--- src/rtl/pwm_ramp_ctrl.sv ---
// Soft-start duty sequencer for a 2^BIT-cycle PWM: ramps duty_out toward a handshaken target at period boundaries.
// Define PWM_RAMP_SOFTSTOP_EN to ramp down on disable instead of cutting duty to 0 at the next period boundary.
module pwm_ramp_ctrl #(
    parameter int BIT      = 6,
    parameter int STEP     = 4,
    parameter int RAMP_DIV = 2
) (
    input  logic           clk_in,
    input  logic           rst_n_in,
    input  logic           enable_in,
    input  logic [BIT-1:0] target_in,
    input  logic           target_valid_in,
    output logic           target_ready_out,
    output logic [BIT-1:0] duty_out,
    output logic           period_tick_out,
    output logic           busy_out,
    output logic           at_target_out
);

    localparam int                DIV_W    = (RAMP_DIV > 1) ? $clog2(RAMP_DIV) : 1;
    localparam logic [DIV_W-1:0]  DIV_LAST = DIV_W'(RAMP_DIV - 1);
    localparam logic [BIT:0]      STEP_X   = (BIT+1)'(STEP);

    typedef enum logic [1:0] {IDLE, RAMP, HOLD, STOP} state_t;

    state_t           state;
    logic [BIT-1:0]   phase_cnt;
    logic [BIT-1:0]   target_reg;
    logic [DIV_W-1:0] div_cnt;
    logic             tick;
    logic             accept;
    logic [BIT-1:0]   ramp_next;

    // One step toward tgt, computed one bit wider so it can neither wrap nor overshoot.
    function automatic logic [BIT-1:0] step_toward(input logic [BIT-1:0] cur, input logic [BIT-1:0] tgt);
        logic [BIT:0] c, t, r;
        c = {1'b0, cur};
        t = {1'b0, tgt};
        if (c < t)
            r = ((c + STEP_X) >= t) ? t : (c + STEP_X);
        else
            r = ((c - t) <= STEP_X) ? t : (c - STEP_X);
        return r[BIT-1:0];
    endfunction

    assign tick             = (phase_cnt == {BIT{1'b1}});
    assign accept           = target_valid_in && target_ready_out;
    assign ramp_next        = step_toward(duty_out, target_reg);
    assign period_tick_out  = tick;
    assign target_ready_out = (state == IDLE) || (state == HOLD);
    assign busy_out         = (state == RAMP) || (state == STOP);
    assign at_target_out    = (state == HOLD) && (duty_out == target_reg);

`ifdef PWM_RAMP_SOFTSTOP_EN
    logic [BIT-1:0] stop_next;
    assign stop_next = step_toward(duty_out, '0);
`endif

    always_ff @(posedge clk_in or negedge rst_n_in) begin
        if (!rst_n_in)
            phase_cnt <= '0;
        else
            phase_cnt <= phase_cnt + 1'b1;
    end

    // Duty only ever changes on a tick edge, so the PWM sees the new value from phase 0.
    always_ff @(posedge clk_in or negedge rst_n_in) begin
        if (!rst_n_in) begin
            state      <= IDLE;
            duty_out   <= '0;
            div_cnt    <= '0;
            target_reg <= '0;
        end else begin
            if (accept)
                target_reg <= target_in;
            case (state)
                IDLE: begin
                    if (enable_in) begin
                        state   <= RAMP;
                        div_cnt <= '0;
                    end
                end
                RAMP, HOLD: begin
                    if (!enable_in) begin
`ifdef PWM_RAMP_SOFTSTOP_EN
                        state <= STOP;
`else
                        if (tick) begin
                            duty_out <= '0;
                            div_cnt  <= '0;
                            state    <= IDLE;
                        end
`endif
                    end else if (state == HOLD) begin
                        if (accept && (target_in != duty_out)) begin
                            state   <= RAMP;
                            div_cnt <= '0;
                        end
                    end else if (tick) begin
                        if (div_cnt == DIV_LAST) begin
                            div_cnt  <= '0;
                            duty_out <= ramp_next;
                            if (ramp_next == target_reg)
                                state <= HOLD;
                        end else begin
                            div_cnt <= div_cnt + 1'b1;
                        end
                    end
                end
`ifdef PWM_RAMP_SOFTSTOP_EN
                STOP: begin
                    if (enable_in) begin
                        state <= RAMP;
                    end else if (tick) begin
                        if (div_cnt == DIV_LAST) begin
                            div_cnt  <= '0;
                            duty_out <= stop_next;
                            if (stop_next == '0)
                                state <= IDLE;
                        end else begin
                            div_cnt <= div_cnt + 1'b1;
                        end
                    end
                end
`endif
                default: state <= IDLE;
            endcase
        end
    end

endmodule
--- config.mk ---
export PLATFORM = ihp-sg13g2
export DESIGN_NAME = pwm_ramp_ctrl
export DESIGN_NICKNAME = d
export VERILOG_FILES = /design/src/rtl/pwm_ramp_ctrl.sv
export SDC_FILE = /design/constraint.sdc
export NUM_CORES = 1
export LEC_CHECK = 0
export BUFFER_PORTS_ARGS = -buffer_cell sg13g2_buf_4
export CAP_MARGIN = 15
export CORE_UTILIZATION = 60
export DETAILED_ROUTE_END_ITERATION = 6
export GPL_ROUTABILITY_DRIVEN = 0
export GPL_TIMING_DRIVEN = 0
export MAX_ROUTING_LAYER = Metal4
export PLACE_DENSITY_LB_ADDON = 0.05
export REMOVE_ABC_BUFFERS = 1
export SLEW_MARGIN = 40
export SYNTH_ARGS = -nofsm -noshare
export SYNTH_HDL_FRONTEND = slang
export SYNTH_SLANG_ARGS = --single-unit
--- constraint.sdc ---
create_clock -name clk_in -period 2 [get_ports clk_in]
set_input_delay 0.3 -clock clk_in [delete_from_list [all_inputs] [get_ports clk_in]]
set_output_delay 0.3 -clock clk_in [all_outputs]
set_load 0.02 [all_outputs]
; ---- Word level (Yosys, flattened, before mapping)
; Cells that the tools add are included.
[totals]
ff_bits = 21
latch_bits = 0
ram_bits = 0
romBits = 0
elab_cells = 66
memories = 0
[op_classes]
n_addsub = 5
mul = 0
n_div = 0
order_cmp = 3
n_eq_ne = 15
shifts = 0
muxes = 25
bitwise = 0
n_reduce_logical = 13
[op_table]
columns = cell, count
row1 = 6-bit two-way mux, 8
row2 = 2-bit two-way mux, 8
row3 = 6-bit equality test, 2
row4 = "4-bit != test, second input constant", 3
row5 = 5-bit AND reduction, 2
row6 = "6-bit by 3-bit adder with 7-bit output, second input constant", 1
row7 = 7-bit by 6-bit >= comparator with 1-bit output, 1
row8 = "7-bit by 3-bit <= comparator with 1-bit output, second input constant", 1
row9 = 1-bit two-way mux, 7
row10 = 6-bit by 6-bit subtractor with 7-bit output, 1
row11 = "6-bit by 1-bit adder with 6-bit output, second input constant", 1
row12 = "6-bit equality test, second input constant", 1
row13 = 6-bit < comparator, 1
row14 = "3-bit != test, second input constant", 2
row15 = 6-bit != test, 1
row16 = 6-bit AND reduction, 1
row17 = 2-bit nonzero test, 3
row18 = "6-bit by 3-bit subtractor with 6-bit output, second input constant", 1
row19 = "2-bit equality test, second input constant", 2
row20 = "2-bit != test, second input constant", 2
row21 = 2-bit one-hot mux with 2 select lines, 1
row22 = 1-bit logical AND, 3
row23 = "2-bit by 1-bit equality test with 1-bit output, second input constant", 1
row24 = 2-bit zero test, 1
row25 = other kinds (5), 6

; ---- Longest topological paths before layout
; Gate-level depths: netlist of the first run.
[depth]
word_depth = 11
depth_mapped = 12
ltp_nobuf = 9

; ---- Worst setup path after synthesis of the first run
; OpenSTA, ideal clock, no wires.
[synth_timing]
path_kind = register to register
start = reg duty_out[4]
end = reg duty_out[4]
setup_time_ns = 0.117
arrival_time_ns = 1.583
setup_slack_ns = 0.300
stages_incl_launch_ff = 11
n_path_buf = 1
cell_sequence = dfrbpq_1 > buf_8 > xor2_1 > mux2_1 > and3_1 > or4_1 > o21ai_1 > and3_2 > a21oi_2 > nor4_1 > a21o_1
[synth_via]
elab_chain_cells = 8
word_cells_on_any_way = 13
cone_classes = 3 x add/sub / 3 x order compare / 7 x mux
[synth_lines]
columns = item, line_no
row1 = start: declaration, 14  ; output logic [BIT-1:0] duty_out,
row2 = start signal: assignment, 102  ; duty_out <= ramp_next;
row3 = 6-bit by 6-bit subtractor with 7-bit output or 6-bit by 3-bit adder with 7-bit output (tied branches), "42, 40"
row4 = 7-bit by 3-bit <= comparator with 1-bit output or 7-bit by 6-bit >= comparator with 1-bit output (tied branches), "42, 40"
row5 = "6-bit two-way mux, on equally long branches", "42, 40"
row6 = 6-bit two-way mux (*), 39  ; if (c < t)
row7 = 6-bit two-way mux (*), 100  ; if (div_cnt == DIV_LAST) begin
row8 = 6-bit two-way mux (*), 99  ; end else if (tick) begin
row9 = 6-bit two-way mux (*), 94  ; end else if (state == HOLD) begin
row10 = 6-bit two-way mux (*), 84  ; if (!enable_in) begin
; Mark *: on every way between the ends. The rest lies on a longest branch, timed or not. The select of a mux whose other input is x is not followed.
; A chain may end at the register's enable or synchronous reset.

; ---- Worst setup path after layout of the first run
[layout_timing]
start = reg duty_out[3]
end = reg duty_out[3]
; The elaborated chain is that of the path after synthesis.

==> out/results.ini, run 1 <==
[outcome]
status = finished, final reports clean

[routing]
dr.pass1.iters = 4
drt-initial-drc-count = 120
wl_per_cell_um = 23.5
via_per_inst = 6.50
ant_nets = 0
vias = 1676
wl_um = 6050
drc_errors = 0

[cts]
hold_buffers = 0
root_buffer = buf_4
clock_sinks = 21
cts_tree = done
numCtsBuffers = 5
clock_latency_ns = 0.19
cts_max_level = 2
max-clock-path-buffers = 2
path_clk_slew_ns = 0.04

[placement]
dp_hpwl_um = 4860
placed_cells = 248
pre_cts_ws_ns = -0.0230
portBuffers = 19

[flow_run]
max_cap_viol_count = 0

[logic_synthesis]
synth.top_cells.by_area = dfrbpq_1, o21ai_1, nand2_1, nand2b_1, xor2_1
synth-main-ff-cell = dfrbpq_1
synth_cell_types = 31
ys_ff_latch = 21
avgSynthCellArea_um2 = 13.7
synth_top_cell_by_area = dfrbpq_1
synth_top_area_frac = 0.338
netlist_area_mm2 = 0.00305
ys_warn_count = 1
netlist_instances = 223
seq_area_frac_synth = 0.338
synth_commonest_cells = o21ai_1, dfrbpq_1, nand2_1
synth.most_common_cell = o21ai_1

[global_route]
grt_first_pass_wirelength_um = 10100
busiest_layer = Metal2
use_metal2 = 0.210
grt_max_degree = 9
grt_pass1_vias = 1657
track_usage = 0.113
antenna_found_initial = 0
grt_overflow_total = 0
use_metal3 = 0.125
metal4_usage = 0

[die]
tapCellCount = 0
io_pins = 20
fp.dieH_um = 106
die_area_mm2 = 0.0113
initial_core_util = 0.635
coreArea_mm2 = 0.00480
chipWidth_um = 106
rows = 18

[sta]
timing.fmax_mhz = 535
setup_viol = 0
min_period_ns = 1.87
slew_viol_final = 0
hold_viol_final = 0
timing.final.ws_setup_ns = 0.129
slew_headroom = 0.836
fin_skew_ns = 0.00471
rsz0062_at_grt = no
tns_ns = 0
tightest_slew_ns = 0.410
fin_crit_sh = 0.935
drv_fanout = 0

[worst_setup_path]
endpoint_kind = register
arrival_ns = 1.95
worst_ep_required_time_ns = 2.08
critPathMaxFanout = 8
startpoint_type = register
criticalPathCategory = register to register

[power_and_ir_drop]
p_leak_nw = 103
max-vdd-ir-drop_v = 0.00252
powerDensity_mw_per_mm2 = 489

[cells_and_area]
area_growth_pct = 13.5
diodes = 0
fill_cells = 235
drive_gt1_frac = 0.147
finalNetCount = 267
final-instance-count-excl-fill = 258

[worst_hold_path]
hold_path.class = input port to register

## critical path, cell delays in order (launching register included)
cell      delay [ns]
dfrbpq_1        0.19
buf_2           0.13
buf_2           0.15
inv_1           0.10
a221oi_1        0.27
o21ai_1         0.18
and3_1          0.17
nand2_1         0.13
nand2_2         0.11
a221oi_1        0.20
a21o_1          0.11
## metrics by stage
stage | power, mW | cell area, µm² | util | hold WS, ns
2_1_floorplan | 1.24 | 2910 | - | 0.259
3_3_place_gp | 1.40 | 3180 | 0.663 | 0.269
3_5_place_dp | 1.45 | 3310 | 0.690 | 0.273
4_1_cts | 1.65 | 3410 | 0.710 | 0.270
5_1_grt | 1.80 | 3460 | 0.721 | 0.279
6_report | 1.69 | 3460 | 0.721 | 0.277
## power breakdown
group,total [mW],internal [mW],switching [mW]
registers,0.734,0.665,0.0689
clock network,0.193,0.0966,0.0960
logic,0.765,0.344,0.421
## cell families after synthesis
| family | Yosys count | share of synthesized area |
|---|---|---|
| xor gates and xnor gates | 14 | 0.0667 |
| and+or+nand+nor | 99 | 0.299 |
| muxes | 7 | 0.0417 |
| DFF | 21 | 0.338 |
| buffers and inverters | 27 | 0.0726 |
| AOI/OAI and AO/OA | 55 | 0.183 |
## area by class of cell
cell class	count	area, µm²	area share
clock buffers	5	72.6	0.0210
clock inverters	3	16.3	0.00472
inverters	15	81.6	0.0236
multi-input cells	175	1810	0.522
flip-flops and latches	21	1030	0.297
repair buffers	39	454	0.131
## placed cells by master, fill, tap and decap left out, types with 7 or more instances in the layout
master | Yosys | layout
buf_1 | 5 | 11
buf_4 | 2 | 27
nor2b_1 | 11 | 11
xor2_1 | 9 | 9
nor4_1 | 7 | 7
nand3_1 | 11 | 11
a21o_1 | 7 | 7
nand2_1 | 20 | 19
inv_1 | 15 | 18
a21oi_1 | 12 | 12
mux2_1 | 7 | 7
o21ai_1 | 28 | 28
nand2b_1 | 16 | 15
nor2_1 | 7 | 7
dfrbpq_1 | 21 | 21
nor3_1 | 7 | 7
## final timing paths
| check | to | cells past startpoint | slack [ns] | startpoint |
|---|---|---|---|---|
| setup reg to reg | duty_out[3]$_DFFE_PN0P_ | 10 | 0.13 | duty_out[3]$_DFFE_PN0P_ |
| hold reg to reg | phase_cnt[5]$_DFF_PN0_ | 1 | 0.29 | phase_cnt[5]$_DFF_PN0_ |
| max in group asynchronous | phase_cnt[1]$_DFF_PN0_ | 2 | 1.42 | rst_n_in |
| setup / recovery | duty_out[3]$_DFFE_PN0P_ | 10 | 0.13 | duty_out[3]$_DFFE_PN0P_ |
| min in group asynchronous | duty_out[2]$_DFFE_PN0P_ | 2 | 0.48 | rst_n_in |
| hold / removal | target_reg[3]$_DFFE_PN0P_ | 3 | 0.28 | target_in[3] |
## timing repair
item	in CTS	in global routing
setup endpoints to repair	3	7
gates resized for setup	3	9
setup buffers	0	4
pin swaps	0	2
## layer usage
| layer | part of all wire | up-vias | routed length (µm) |
|---|---|---|---|
| Metal4 | 0.052 | 0 | 313 |
| Metal2 | 0.50 | 753 | 3020 |
| Metal5 | 0 | - | 0 |
| Metal3 | 0.45 | 65 | 2720 |
| Metal1 | - | 858 | - |
No activity file was read; power rests on OpenSTA's default activity.
==> run 2, diff against run 1 <==
--- a/config.mk
+++ b/config.mk
@@ -7,6 +7,7 @@
 export LEC_CHECK = 0
 export BUFFER_PORTS_ARGS = -buffer_cell sg13g2_buf_4
 export CAP_MARGIN = 15
+export CORE_ASPECT_RATIO = 0.9
 export CORE_UTILIZATION = 60
 export DETAILED_ROUTE_END_ITERATION = 6
 export GPL_ROUTABILITY_DRIVEN = 0
==> run 2 against run 1 <==
Cell count is 2.7% higher; die area about the same; clock skew up 0.00062 ns; critical path type unchanged; critical endpoint is now duty_out[4]$_DFFE_PN0P_.
==> out/results.ini, run 2 (synthesis results as in run 1) <==
[outcome]
status = finished, final reports clean

[placement]
pre_cts_ws_ns = -0.168  ; -0.145 ns
dp_hpwl_um = 5130  ; +5.6%
placed_cells = 247  ; -0.40%
placed_cell_area_mm2 = 0.00331  ; -0.22%
portBuffers = 19  ; unchanged

[cts]
cts_tree = done
clock_sinks = 21  ; unchanged
cts_max_level = 2  ; unchanged
path_clk_slew_ns = 0.04  ; about the same
max-clock-path-buffers = 2  ; unchanged
root_buffer = buf_4
numCtsBuffers = 5  ; unchanged
clock_latency_ns = 0.19  ; about the same

[routing]
wl_per_cell_um = 25.1  ; +7.0%
ant_nets = 0  ; unchanged
drc_errors = 0  ; unchanged
drt-initial-drc-count = 174  ; +45%
via_per_inst = 6.70  ; +3.2%
dr.pass1.iters = 4  ; unchanged
vias = 1776  ; +6.0%
wl_um = 6650  ; +9.9%

[worst_setup_path]
startpoint_type = register
rr_endpoint = duty_out[4]$_DFFE_PN0P_
r2r_cells = 12  ; +2
crit_path_top_delay_cell = a221oi_1
worst_ep_required_time_ns = 2.08  ; about the same
criticalPathCategory = register to register
endpoint_kind = register
arrival_ns = 2.03  ; +0.08 ns
worstReg2RegStart = duty_out[3]$_DFFE_PN0P_
critical_path.cell_chain = buf_2 -> buf_2 -> inv_1 -> a221oi_1 -> buf_1 -> or2_1 -> nand3_1 -> and3_2 -> buf_1 -> nor4_1 -> nor4_2 -> a21o_1
rrSetupSlack_ns = 0.05  ; -0.08 ns
cpPeakStageDelay_ns = 0.28  ; about the same
crit_path_end = duty_out[4]$_DFFE_PN0P_
critPathMaxFanout = 8  ; unchanged
critPathLaunch = duty_out[3]$_DFFE_PN0P_

[cells_and_area]
final-instance-count-excl-fill = 265  ; +2.7%
fill_cells = 219  ; -6.8%
finalNetCount = 274  ; +2.6%
diodes = 0  ; unchanged
drive_gt1_frac = 0.147  ; about the same
design_area_mm2 = 0.00352  ; +1.8%
area_growth_pct = 15.6
final_cell_mix = o21ai_1, buf_4, dfrbpq_1, buf_1
final_common_cell = o21ai_1

[global_route]
grt_pass1_vias = 1739  ; +4.9%
track_usage = 0.117  ; +0.00431
grt_first_pass_wirelength_um = 10900  ; +7.8%
antenna_found_initial = 0  ; unchanged
grt_overflow_total = 0  ; unchanged
grt_max_degree = 9  ; unchanged

[sta]
timing.fmax_mhz = 512  ; -4.2%
min_period_ns = 1.95  ; +0.0827 ns
tightest_slew_ns = 0.417  ; +0.00664 ns
slew_viol_final = 0  ; unchanged
timing.final.ws_setup_ns = 0.0465  ; -0.0827 ns
fin_crit_sh = 0.977  ; +0.0413
setup_viol = 0  ; unchanged
hold_viol_final = 0  ; unchanged
drv_fanout = 0  ; unchanged
rsz0062_at_grt = yes
tns_ns = 0  ; unchanged
fin_skew_ns = 0.00533  ; +0.000622 ns
slew_headroom = 0.834  ; -0.00265

[die]
fp.dieH_um = 103  ; -3.4%
rows = 17  ; -1
io_pins = 20  ; unchanged
chipWidth_um = 110  ; +3.6%
initial_core_util = 0.638  ; +0.00265
die_area_mm2 = 0.0113  ; about the same
coreArea_mm2 = 0.00478  ; -0.42%
tapCellCount = 0  ; unchanged

[worst_hold_path]
hold_path.class = input port to register

[power_and_ir_drop]
powerDensity_mw_per_mm2 = 490  ; +0.27%
p_leak_nw = 101  ; -1.4%
max-vdd-ir-drop_v = 0.00261  ; +3.6%

[flow_run]
max_cap_viol_count = 0  ; unchanged

run 2: layer usage:
layer   global-route usage  up-vias  wire length, µm  part of all wire
Metal1                   -      869                -                 -
Metal4             0.00638        0              569             0.086
Metal3               0.127      113             2810              0.42
Metal2               0.215      794             3270              0.49
Metal5                   -        -                0                 0
run 2: how the worst min path moves through the flow:
stage,from,endpoint,slack [ns],cells after the start
6_report,target_in[3],target_reg[3]$_DFFE_PN0P_,0.27,3
5_1_grt,target_in[3],target_reg[3]$_DFFE_PN0P_,0.27,3
4_1_cts,target_in[3],target_reg[3]$_DFFE_PN0P_,0.27,3
3_5_place_dp,phase_cnt[1]$_DFF_PN0_,phase_cnt[1]$_DFF_PN0_,0.27,1
3_3_place_gp,phase_cnt[1]$_DFF_PN0_,phase_cnt[1]$_DFF_PN0_,0.27,1
2_1_floorplan,phase_cnt[5]$_DFF_PN0_,phase_cnt[5]$_DFF_PN0_,0.26,1
run 2: power breakdown:
part	internal, mW	switching, mW
Sequential	0.665	0.0708
Combinational	0.345	0.453
Clock	0.0966	0.0967
Total	1.11	0.620
run 2: repair_timing:
item,4_1_cts,5_1_grt
hold buffers,0,0
pin swaps,0,5
setup endpoints to repair,5,7
gates resized for setup,3,12
setup buffers,1,9
run 2: layout make-up:
cell class,instances,area [µm²],area share
Clock buffer,5,72.6,0.0206
Clock inverter,3,16.3,0.00463
Inverter,15,81.6,0.0232
Multi-Input combinational cell,175,1820,0.515
Sequential cell,21,1030,0.292
Timing Repair Buffer,46,506,0.144
run 2: critical path: cells and delay by family (launching register included):
| kind | cells | cell delay [ns] |
|---|---|---|
| compound gates | 2 | 0.40 |
| simple gates | 5 | 0.60 |
| flops | 1 | 0.19 |
| buf+inv | 5 | 0.64 |
run 2: per-stage QoR:
step / total power [mW] / hold WS [ns] / util
2_1_floorplan: 1.24 / 0.259 / -
3_3_place_gp: 1.40 / 0.269 / 0.666
3_5_place_dp: 1.46 / 0.273 / 0.692
4_1_cts: 1.65 / 0.273 / 0.713
5_1_grt: 1.84 / 0.272 / 0.737
6_report: 1.73 / 0.272 / 0.737
==> run 3, diff against run 2 <==
==> constraint.sdc (replaced) <==
create_clock -name clk_in -period 1.93 [get_ports clk_in]
set_input_delay 0.2895 -clock clk_in [delete_from_list [all_inputs] [get_ports clk_in]]
set_output_delay 0.2895 -clock clk_in [all_outputs]
set_load 0.02 [all_outputs]
==> run 3 against run 2 <==
Cell area rose by 2.6%; power rose by 6.0%; global-route usage rose by 0.32 points; first-iteration DRC count rose by 36%; clock power rose by 4%; sequential cell count did not move; fmax rose by 3.2%; sequential power rose by 4.3%; largest cell class unchanged; largest power group unchanged; highest routed layer unchanged.
==> out/results.ini, run 3 (synthesis results as in run 1) <==
[placement]
placed_cell_area_mm2 = 0.00331  ; unchanged
placed_cells = 247  ; unchanged
portBuffers = 19  ; unchanged
dp_hpwl_um = 5130  ; unchanged

[outcome]
status = finished, final reports clean

[worst_setup_path]
critical_path.cell_chain = buf_4 -> buf_4 -> inv_1 -> a221oi_1 -> buf_1 -> or2_1 -> nand3_1 -> and3_2 -> buf_1 -> buf_1 -> nor3_1 -> o21ai_1 -> nand2_1
arrival_ns = 1.96  ; -0.07 ns
cpPeakStageDelay_ns = 0.25  ; -0.03 ns
cpLargestDelayFamily = buffers and inverters
crit_path_top_delay_cell = a221oi_1
timing.critical_path.mode_cell = buf_1
critPathMaxFanout = 8  ; unchanged
r2r_cells = 13  ; +1
cp_num_buf_inv = 6  ; +1
cp_num_cells = 13  ; +1
endpoint_kind = register
startpoint_type = register
criticalPathCategory = register to register
worst_ep_required_time_ns = 2.00  ; -0.08 ns

[sta]
fin_crit_sh = 0.980  ; +0.00367
min_period_ns = 1.89  ; -0.0613 ns
slew_viol_final = 0  ; unchanged
timing.fmax_mhz = 528  ; +3.2%
hold_viol_final = 0  ; unchanged
tightest_slew_ns = 0.412  ; -0.00477 ns
drv_fanout = 0  ; unchanged
setup_viol = 0  ; unchanged
slew_headroom = 0.836  ; +0.00190
tns_ns = 0  ; unchanged
fin_skew_ns = 0.00575  ; +0.000420 ns

[routing]
wl_metal2_um = 3340  ; +2.0%
drt-initial-drc-count = 237  ; +36%
wl_um = 6870  ; +3.3%
dr.pass1.iters = 4  ; unchanged
wl_metal3_um = 2870  ; +1.9%
dr_wl_metal4_um = 667  ; +17%
vias = 1825  ; +2.8%
ant_nets = 0  ; unchanged
drc_errors = 0  ; unchanged
wl_per_cell_um = 25.5  ; +1.7%
via_per_inst = 6.78  ; +1.2%

[global_route]
track_usage = 0.120  ; +0.00318
grt_pass1_vias = 1767  ; +1.6%
grt_overflow_total = 0  ; unchanged
grt_max_degree = 9  ; unchanged
grt_first_pass_wirelength_um = 11200  ; +2.6%
antenna_found_initial = 0  ; unchanged

[power_and_ir_drop]
powerDensity_mw_per_mm2 = 507  ; +3.3%
p_leak_nw = 98.8  ; -2.5%
max-vdd-ir-drop_v = 0.00315  ; +21%
power_mw = 1.83  ; +6.0%

[flow_run]
max_cap_viol_count = 0  ; unchanged

[cells_and_area]
final_cell_mix = buf_4, o21ai_1, buf_1
drive_gt1_frac = 0.178  ; +0.0313
final-instance-count-excl-fill = 269  ; +1.5%
area_growth_pct = 18.6
diodes = 0  ; unchanged
final_common_cell = buf_4
final_core_util = 0.756  ; +0.0190
design_area_mm2 = 0.00361  ; +2.6%
fill_cells = 208  ; -5.0%
finalNetCount = 278  ; +1.5%

[cts]
clock_sinks = 21  ; unchanged
path_clk_slew_ns = 0.04  ; about the same
clock_latency_ns = 0.19  ; about the same
max-clock-path-buffers = 2  ; unchanged
cts_tree = done
numCtsBuffers = 5  ; unchanged
root_buffer = buf_4
hold_buffers = 0  ; unchanged
cts_max_level = 2  ; unchanged

[die]
coreArea_mm2 = 0.00478  ; unchanged
fp.dieH_um = 103  ; unchanged
tapCellCount = 0  ; unchanged
initial_core_util = 0.638  ; unchanged
io_pins = 20  ; unchanged
die_area_mm2 = 0.0113  ; unchanged
chipWidth_um = 110  ; unchanged
rows = 17  ; unchanged

[worst_hold_path]
hold_depth = 3  ; unchanged
hold_path.class = input port to register

## run 3: cell type report
type                    instances  area (µm²)  area share
inverters                      15        83.5      0.0231
repair buffers                 50         573       0.159
clock buffers                   5        72.6      0.0201
flip-flops and latches         21        1040       0.287
clock inverters                 3        16.3     0.00452
multi-input cells             175        1830       0.507
## run 3: final timing paths
kind,slack [ns],endpoint,start
worst max-delay path,0.04,duty_out[5]$_DFFE_PN0P_,duty_out[3]$_DFFE_PN0P_
worst min-delay path,0.26,target_reg[3]$_DFFE_PN0P_,target_in[3]
worst max register to register,0.04,duty_out[5]$_DFFE_PN0P_,duty_out[3]$_DFFE_PN0P_
worst min register to register,0.28,phase_cnt[1]$_DFF_PN0_,phase_cnt[1]$_DFF_PN0_
max in group asynchronous,1.23,duty_out[1]$_DFFE_PN0P_,rst_n_in
min in group asynchronous,0.40,target_reg[4]$_DFFE_PN0P_,rst_n_in
## run 3: timing repair
item | CTS | global route
setup endpoints to repair | 8 | 8
setup buffers | 5 | 10
gates cloned | 0 | 0
pin swaps | 2 | 10
resized for setup | 7 | 23
## run 3: stage by stage
| step | hold WS, ns | setup slack [ns] |
|---|---|---|
| 6_report | 0.263 | 0.0378 |
| 5_1_grt | 0.262 | -0.0986 |
| 4_1_cts | 0.263 | -0.0202 |
| 3_5_place_dp | 0.273 | -0.238 |
| 3_3_place_gp | 0.269 | -0.105 |
| 2_1_floorplan | 0.259 | 0.120 |
## run 3: report_power, final
group | internal [mW] | switching (mW)
Combinational | 0.385 | 0.477
Clock | 0.100 | 0.101
Sequential | 0.692 | 0.0763
## run 3: metal layers
metal	share of wire	global-route usage	vias to the layer above
Metal1	-	-	882
Metal2	0.49	0.222	821
Metal3	0.42	0.128	122
Metal4	0.097	0.00851	0
Metal5	0	-	-
## run 3: tightest hold or removal path, cell delays in order
cell	delay, ns
buf_4	0.06
nand2_1	0.03
o21ai_1	0.04
